`config.mk`:
```
export PLATFORM = ihp-sg13g2
export DESIGN_NAME = vis_acquire_ctrl
export DESIGN_NICKNAME = d
export VERILOG_FILES = /design/src/rtl/vis_acquire_ctrl_pkg.sv /design/src/rtl/vis_acquire_ctrl.sv
export SDC_FILE = /design/constraint.sdc
export NUM_CORES = 1
export LEC_CHECK = 0
export BUFFER_PORTS_ARGS = -buffer_cell sg13g2_buf_4
export CELL_PAD_IN_SITES_DETAIL_PLACEMENT = 0
export CELL_PAD_IN_SITES_GLOBAL_PLACEMENT = 1
export CORE_AREA = 18 18 182 185
export DETAILED_ROUTE_END_ITERATION = 16
export DIE_AREA = 0 0 200 203
export PLACE_DENSITY = 0.93
export SYNTH_ARGS = -nofsm -noshare
export SYNTH_HDL_FRONTEND = slang
export SYNTH_SLANG_ARGS = --single-unit
```
`constraint.sdc`:
```
create_clock -name clock -period 2.7 [get_ports clock]
set_clock_uncertainty 0.1 [all_clocks]
set_input_delay 0.54 -clock clock [delete_from_list [all_inputs] [get_ports clock]]
set_output_delay 0.54 -clock clock [all_outputs]
set_load 0.01 [all_outputs]
```
`src/rtl/vis_acquire_ctrl_pkg.sv`:
```
// Shared definitions for the acquisition sequencer: state encoding and the status-word
// bit positions used by the bus register map.
package vis_acquire_ctrl_pkg;

    typedef enum logic [1:0] {
        StIdle  = 2'd0,
        StArm   = 2'd1,
        StRun   = 2'd2,
        StDrain = 2'd3
    } acq_state_e;

    localparam int unsigned StatusBusyBit     = 0;
    localparam int unsigned StatusDoneBit     = 1;
    localparam int unsigned StatusOverflowBit = 2;
    localparam int unsigned StatusBadCfgBit   = 3;

endpackage

```
`src/rtl/vis_acquire_ctrl.sv`:
```
// Acquisition sequencer: gates the signal-buffer stream into the correlator on block
// boundaries, issues whole frames of cfg_limit blocks and drains until all frames are out.
module vis_acquire_ctrl
    import vis_acquire_ctrl_pkg::*;
#(
    parameter int unsigned LBITS = 26,
    parameter int unsigned FBITS = 16
) (
    input  logic             clock,
    input  logic             reset_n,
    input  logic             cfg_start_i,
    input  logic             cfg_stop_i,
    input  logic [LBITS-1:0] cfg_limit_i,
    input  logic [FBITS-1:0] cfg_frames_i,
    input  logic             buf_valid_i,
    input  logic             buf_first_i,
    input  logic             acc_valid_i,
    input  logic             acc_last_i,
    input  logic             acc_ready_i,
    output logic             cor_valid_o,
    output logic [LBITS-1:0] acc_limit_o,
    output logic             busy_o,
    output logic             done_o,
    output logic             overflow_o,
    output logic             bad_cfg_o,
    output logic [FBITS-1:0] frames_o
);

    acq_state_e       state_q, state_d;
    logic [LBITS-1:0] lim_q, lim_d;
    logic [LBITS-1:0] blk_q, blk_d;
    logic [FBITS-1:0] quota_q, quota_d;
    logic [FBITS-1:0] issued_q, issued_d;
    logic [FBITS-1:0] frames_q, frames_d;
    logic             overflow_q, overflow_d;
    logic             bad_cfg_q, bad_cfg_d;
    logic             stop_pend_q, stop_pend_d;
    logic             done_q, done_d;

    logic boundary, fend, quota_hit, close, frame_out, ovf_evt;

    assign boundary  = buf_valid_i & buf_first_i;
    assign fend      = boundary & (blk_q == lim_q - LBITS'(1));
    assign quota_hit = (quota_q != '0) & (issued_q == quota_q);
    // A stop arriving on the closing boundary itself still takes effect there.
    assign close     = (state_q == StRun) & fend
                     & (stop_pend_q | cfg_stop_i | overflow_q | quota_hit);
    assign frame_out = acc_valid_i & acc_last_i & acc_ready_i;
    assign ovf_evt   = acc_valid_i & ~acc_ready_i;

    assign cor_valid_o = buf_valid_i & (((state_q == StArm) & buf_first_i)
                                      | ((state_q == StRun) & ~close));
    assign acc_limit_o = lim_q;
    assign busy_o      = (state_q != StIdle);
    assign done_o      = done_q;
    assign overflow_o  = overflow_q;
    assign bad_cfg_o   = bad_cfg_q;
    assign frames_o    = frames_q;

    always_comb begin
        state_d     = state_q;
        lim_d       = lim_q;
        blk_d       = blk_q;
        quota_d     = quota_q;
        issued_d    = issued_q;
        frames_d    = frames_q;
        overflow_d  = overflow_q | ovf_evt;
        bad_cfg_d   = bad_cfg_q;
        stop_pend_d = stop_pend_q;
        done_d      = 1'b0;

        // Late frames are counted in every state, including IDLE.
        if (frame_out) begin
            frames_d = frames_q + FBITS'(1);
        end

        unique case (state_q)
            StIdle: begin
                if (cfg_start_i) begin
                    if (cfg_limit_i != '0) begin
                        state_d     = StArm;
                        lim_d       = cfg_limit_i;
                        quota_d     = cfg_frames_i;
                        frames_d    = '0;
                        overflow_d  = ovf_evt;
                        bad_cfg_d   = 1'b0;
                        issued_d    = '0;
                        blk_d       = '0;
                        stop_pend_d = 1'b0;
                    end else begin
                        bad_cfg_d = 1'b1;
                    end
                end
            end
            StArm: begin
                if (cfg_stop_i) begin
                    state_d = StIdle;
                    done_d  = 1'b1;
                end else if (boundary) begin
                    // The opening boundary starts block 0 of the first frame.
                    state_d  = StRun;
                    issued_d = issued_q + FBITS'(1);
                    blk_d    = '0;
                end
            end
            StRun: begin
                if (close) begin
                    state_d     = StDrain;
                    stop_pend_d = 1'b0;
                end else begin
                    if (cfg_stop_i) begin
                        stop_pend_d = 1'b1;
                    end
                    if (boundary) begin
                        if (fend) begin
                            blk_d    = '0;
                            issued_d = issued_q + FBITS'(1);
                        end else begin
                            blk_d = blk_q + LBITS'(1);
                        end
                    end
                end
            end
            StDrain: begin
                if (frames_q == issued_q) begin
                    state_d = StIdle;
                    done_d  = 1'b1;
                end
            end
            default: state_d = StIdle;
        endcase
    end

    always_ff @(posedge clock or negedge reset_n) begin
        if (!reset_n) begin
            state_q     <= StIdle;
            lim_q       <= '0;
            blk_q       <= '0;
            quota_q     <= '0;
            issued_q    <= '0;
            frames_q    <= '0;
            overflow_q  <= 1'b0;
            bad_cfg_q   <= 1'b0;
            stop_pend_q <= 1'b0;
            done_q      <= 1'b0;
        end else begin
            state_q     <= state_d;
            lim_q       <= lim_d;
            blk_q       <= blk_d;
            quota_q     <= quota_d;
            issued_q    <= issued_d;
            frames_q    <= frames_d;
            overflow_q  <= overflow_d;
            bad_cfg_q   <= bad_cfg_d;
            stop_pend_q <= stop_pend_d;
            done_q      <= done_d;
        end
    end

endmodule

```
# [After elaboration in Yosys (flattened, before gate mapping)]
# Index checks and enable logic that the tools add are counted.
[totals] input_bits=51 ff_bits=106 wordCells=100 out_inout_bits=47
[classes] reduce_logical=12 bitwise_logic=18 addsub=4 n_eq_ne=17 muxes=39
[ops] op="$mux 26" n=7
[ops] op="$mux 16" n=11
[ops] op="$pmux 26 s3" n=1
[ops] op="$pmux 16 s3" n=1
[ops] op="$add 16x1->16 const B" n=2
[ops] op="$eq 16x16->1" n=2
[ops] op="$add 26x1->26 const B" n=1
[ops] op="$eq 26x26->1" n=1
[ops] op="$reduce_bool 26->1" n=1
[ops] op="$sub 26x1->26 const B" n=1
[ops] op="$ne 2x2->1 const B" n=9
[ops] op="$reduce_bool 16->1" n=1
[ops] op="$mux 2" n=6
[ops] op="$and 1x1->1" n=11
[ops] op="$mux 1" n=10
[ops] op="$pmux 2 s4" n=1
[ops] op="$reduce_and 8->1" n=1
[ops] op="$reduce_and 7->1" n=1
[ops] op="$ne 3x3->1 const B" n=2
[ops] op="$or 1x1->1" n=5
[ops] op="$reduce_and 5->1" n=1
[ops] op="$eq 2x2->1 const B" n=2
[ops] op="$pmux 1 s2" n=2
[ops] op="$reduce_and 4->1" n=1
[ops] op="other kinds (7)" n=9

# [Depth between registers and ports, before layout]
[depth] word_depth=9 ltp_mapped=14 depth_no_buf=9

# [Least setup slack after synthesis]
# OpenSTA, ideal clock, no wires.
[synth_path] path_type="reg-to-output" startpoint="register lim_q[9] (netlist: acc_limit_o[9])" endpoint="output port cor_valid_o" t_required_ns=2.060 path_buffers=3 path_stages_with_launch=12 path_slack_ns=0.485 t_arrival_ns=1.575 cell_sequence="dfrbpq_1 > buf_1 > nor3_2 > nand4_1 > buf_1 > nor4_2 > xor2_1 > nor4_1 > and4_1 > buf_1 > and3_1 > o21ai_1"
[synth_between] elab_chain_len=9
[synth_rtl] item="start, declared" line="vis_acquire_ctrl.sv:30" text="logic [LBITS-1:0] lim_q, lim_d;"
[synth_rtl] item="start signal, assigned" line="vis_acquire_ctrl.sv:148" text="lim_q <= lim_d;"
[synth_rtl] item="$sub 26x1->26" line="vis_acquire_ctrl.sv:43" text="assign fend = boundary & (blk_q == lim_q - LBITS'(1));"
[synth_rtl] item="$eq 26x26->1" line="vis_acquire_ctrl.sv:43"
[synth_rtl] item="$and 1x1->1" line="vis_acquire_ctrl.sv:43"
[synth_rtl] item="$and 1x1->1" line="vis_acquire_ctrl.sv:46" text="assign close = (state_q == StRun) & fend"
[synth_rtl] item="$and 1x1->1" line="vis_acquire_ctrl.sv:47" text="& (stop_pend_q | cfg_stop_i | overflow_q | quota_hit);"
[synth_rtl] item="$not 1->1" line="vis_acquire_ctrl.sv:52" text="| ((state_q == StRun) & ~close));"
[synth_rtl] item="$and 1x1->1" line="vis_acquire_ctrl.sv:52"
[synth_rtl] item="$or 1x1->1" line="vis_acquire_ctrl.sv:52"
[synth_rtl] item="$and 1x1->1" line="vis_acquire_ctrl.sv:51" text="assign cor_valid_o = buf_valid_i & (((state_q == StArm) & buf_first_i)"
[synth_rtl] item="end, declared" line="vis_acquire_ctrl.sv:20" text="output logic cor_valid_o,"
# Every way passes these cells.

# [Worst setup path after layout]
[layout_path] startpoint="register lim_q[0] (netlist: acc_limit_o[0])" endpoint="output port cor_valid_o"
# The elaborated chain is that of the path after synthesis.

==> flow_summary.ini <==
[outcome]
violations = fanout limit
status = finished, violations left

[clock_network]
cts_max_path_buffers = 2
root_buffer = buf_8
clk_latency_ns = 0.30
htree_levels = 4
cts_buffers = 17
hold_buffers = 0
cts_tree = built
clock-sinks = 106
path_clk_slew_ns = 0.03

[global_route]
grt_use_metal3 = 0.145
grtUsageTotal = 0.0853
grt_use_metal4 = 0.00181
grt_max_degree = 17
top_usage_layer = Metal2
antenna_found_initial = 0
grt_pass1_vias = 5900
grt_pass1_wl_um = 40400
grt.overflow.total = 0
grt_use_metal2 = 0.199

[layout]
syn2layout_area_growth_pct = 17.2
antennaDiodeCount = 0
drive_above_1_share = 0.174
utilization = 0.547
nNetsFinal = 930

[placement]
io_buffers = 97
place_congestion = 0.594
dp_slack_ns = 0.224
dpl.hpwl_um = 19900

[power]
powerDensity_nw_per_um2 = 454
power_mw = 6.60
cellLeakagePower_nw = 848
vdd_drop_max_v = 0.00685

[sta]
fanout_violations = 1
slew_headroom = 0.869
maxSlewViolCount = 0
worstMarginPinSlew_ns = 0.328
fin_ws_ns = 0.0968
period_share = 0.964
setup_viol = 0
fin_crit_ns = 2.60
hold_violations = 0
achievable-frequency_mhz = 384

[drt]
wl_per_cell_um = 29.5
metal2_length_um = 12700
metal3_length_um = 12500
drt-pass1-iter-count = 4
routed_wl_um = 26000
vias = 5858
drt_iter0_markers = 262
postRouteAntennaNets = 0
drc_errors = 0
route.metal4.wl_um = 799
vias_per_cell = 6.63

[logic_synthesis]
ys_seq_area_frac = 0.419
syn_area_um2 = 12400
synth_nets = 822
synth_area_leaders = dfrbpq_1, mux2_1, xor2_1
synthTopCellsByCount = dfrbpq_1, buf_1, nand3_1
synth_top_area_frac = 0.419
yosys.area.top_type = dfrbpq_1
synthFlopType = dfrbpq_1
synthCells = 771
ys_warn_count = 1
yosysMostFrequentCell = dfrbpq_1
synthDistinctLibCells = 34
syn_area_per_cell_um2 = 16.1
ys_ff_latch = 106

[run]
cap_viol_max_count = 0

[floorplan]
die_area_um2 = 40600
io-pin-count = 98
tap_cells = 0
die_h_um = 203
fp.dieW_um = 200
start_util = 0.466
num_rows = 43
core_area_um2 = 26600

[setup_path]
cp.arrival_ns = 1.96
cp-end-kind = output pin
critPathRequiredTime_ns = 2.06
start_kind = flip-flop
crit_type = reg2out
startpoint = acc_limit_o[0]$_DFFE_PN0P_
reg2reg_from = acc_limit_o[0]$_DFFE_PN0P_
crit_fanout = 6

[min_path]
min-delay-start = bad_cfg_o$_DFFE_PN0P_
worstHoldPathType = reg2reg
==> placed cells by master, fill, tap and decap left out, drive strengths merged <==
cell type,netlist,routed
buf,82,188
dfrbpq,106,106
nand3,60,60
mux2,50,50
nor2,44,44
nand2,42,42
xor2,39,39
nor4,39,39
xnor2,38,38
o21ai,33,33
nand2b,29,29
nor3,28,28
inv,21,27
a21oi,22,22
or4,20,20
and2,19,19
and4,19,19
a21o,18,18
nand4,14,14
and3,13,13
nand3b,10,10
nor2b,7,7
a22oi,6,6
or3,5,5
a221oi,5,5
or2,2,2
==> per-stage QoR <==
stage,hold WS (ns),instance area (µm²),cells,TNS (ns)
after floorplan,0.178,12400,771,0
after global placement,0.206,13600,843,0
after CTS,0.215,14400,870,0
after detailed placement,0.204,13600,843,0
after global routing,0.228,14500,883,-0.0250
final,0.211,14500,883,0
==> report_power, final <==
group | internal, mW | switching [mW]
clock network | 0.894 | 0.466
registers | 2.77 | 0.494
logic | 1.01 | 0.964
==> path summary, 6_finish.rpt <==
path	endpoint	slack, ns	cells after the start
min in group asynchronous	acc_limit_o[2]$_DFFE_PN0P_	0.37	1
max in group asynchronous	quota_q[4]$_DFFE_PN0P_	1.47	4
max	cor_valid_o	0.1	10
min reg2reg	bad_cfg_o$_DFFE_PN0P_	0.21	1
max reg2reg	blk_q[1]$_DFFE_PN0P_	0.19	12
min	bad_cfg_o$_DFFE_PN0P_	0.21	1
==> metal layers <==
| layer | vias up | share of wire |
|---|---|---|
| Metal1 | 3004 | - |
| Metal2 | 2713 | 0.49 |
| Metal3 | 139 | 0.48 |
| Metal4 | 2 | 0.031 |
| Metal5 | - | 0.00031 |
==> area by class of cell <==
type	count	area, µm²
clock buffers	17	749
clock inverters	6	32.7
fillers	1444	12100
inverters	21	114
multi-input cells	562	6460
flip-flops and latches	106	5210
repair buffers	171	1970
==> worst max-delay path, cell delays in order, from the launching register on <==
cell,delay [ns]
dfrbpq_1,0.22
nor3_2,0.17
buf_1,0.12
nand3_1,0.13
or3_1,0.17
o21ai_1,0.15
nand3b_1,0.16
nor3_2,0.16
and3_2,0.20
o21ai_1,0.08
buf_4,0.09
==> cells by family (layout without fill, tap and decap cells) <==
| group | count (synthesis) | in the layout | synth area share |
|---|---|---|---|
| xor gates and xnor gates | 77 | 77 | 0.0901 |
| muxes | 50 | 50 | 0.0731 |
| DFF | 106 | 106 | 0.419 |
| AOI/OAI and AO/OA | 84 | 84 | 0.0702 |
| and+or+nand+nor | 351 | 351 | 0.283 |
| buffers and inverters | 103 | 215 | 0.0646 |
==> timing repair <==
action / 4_1_cts / 5_1_grt
pin swaps: 3 / 15
setup endpoints to repair: 1 / 1
setup buffers: 4 / 13
resized for setup: 3 / 20
==> flip-flops by register name, indices dropped and copies added (netlist names) <==
name / cells
frames_o: 16
state_q: 2
quota_q: 16
bad_cfg_o: 1
overflow_o: 1
blk_q: 26
stop_pend_q: 1
acc_limit_o: 26
issued_q: 16
done_o: 1
(Power assumes the default switching activity.)
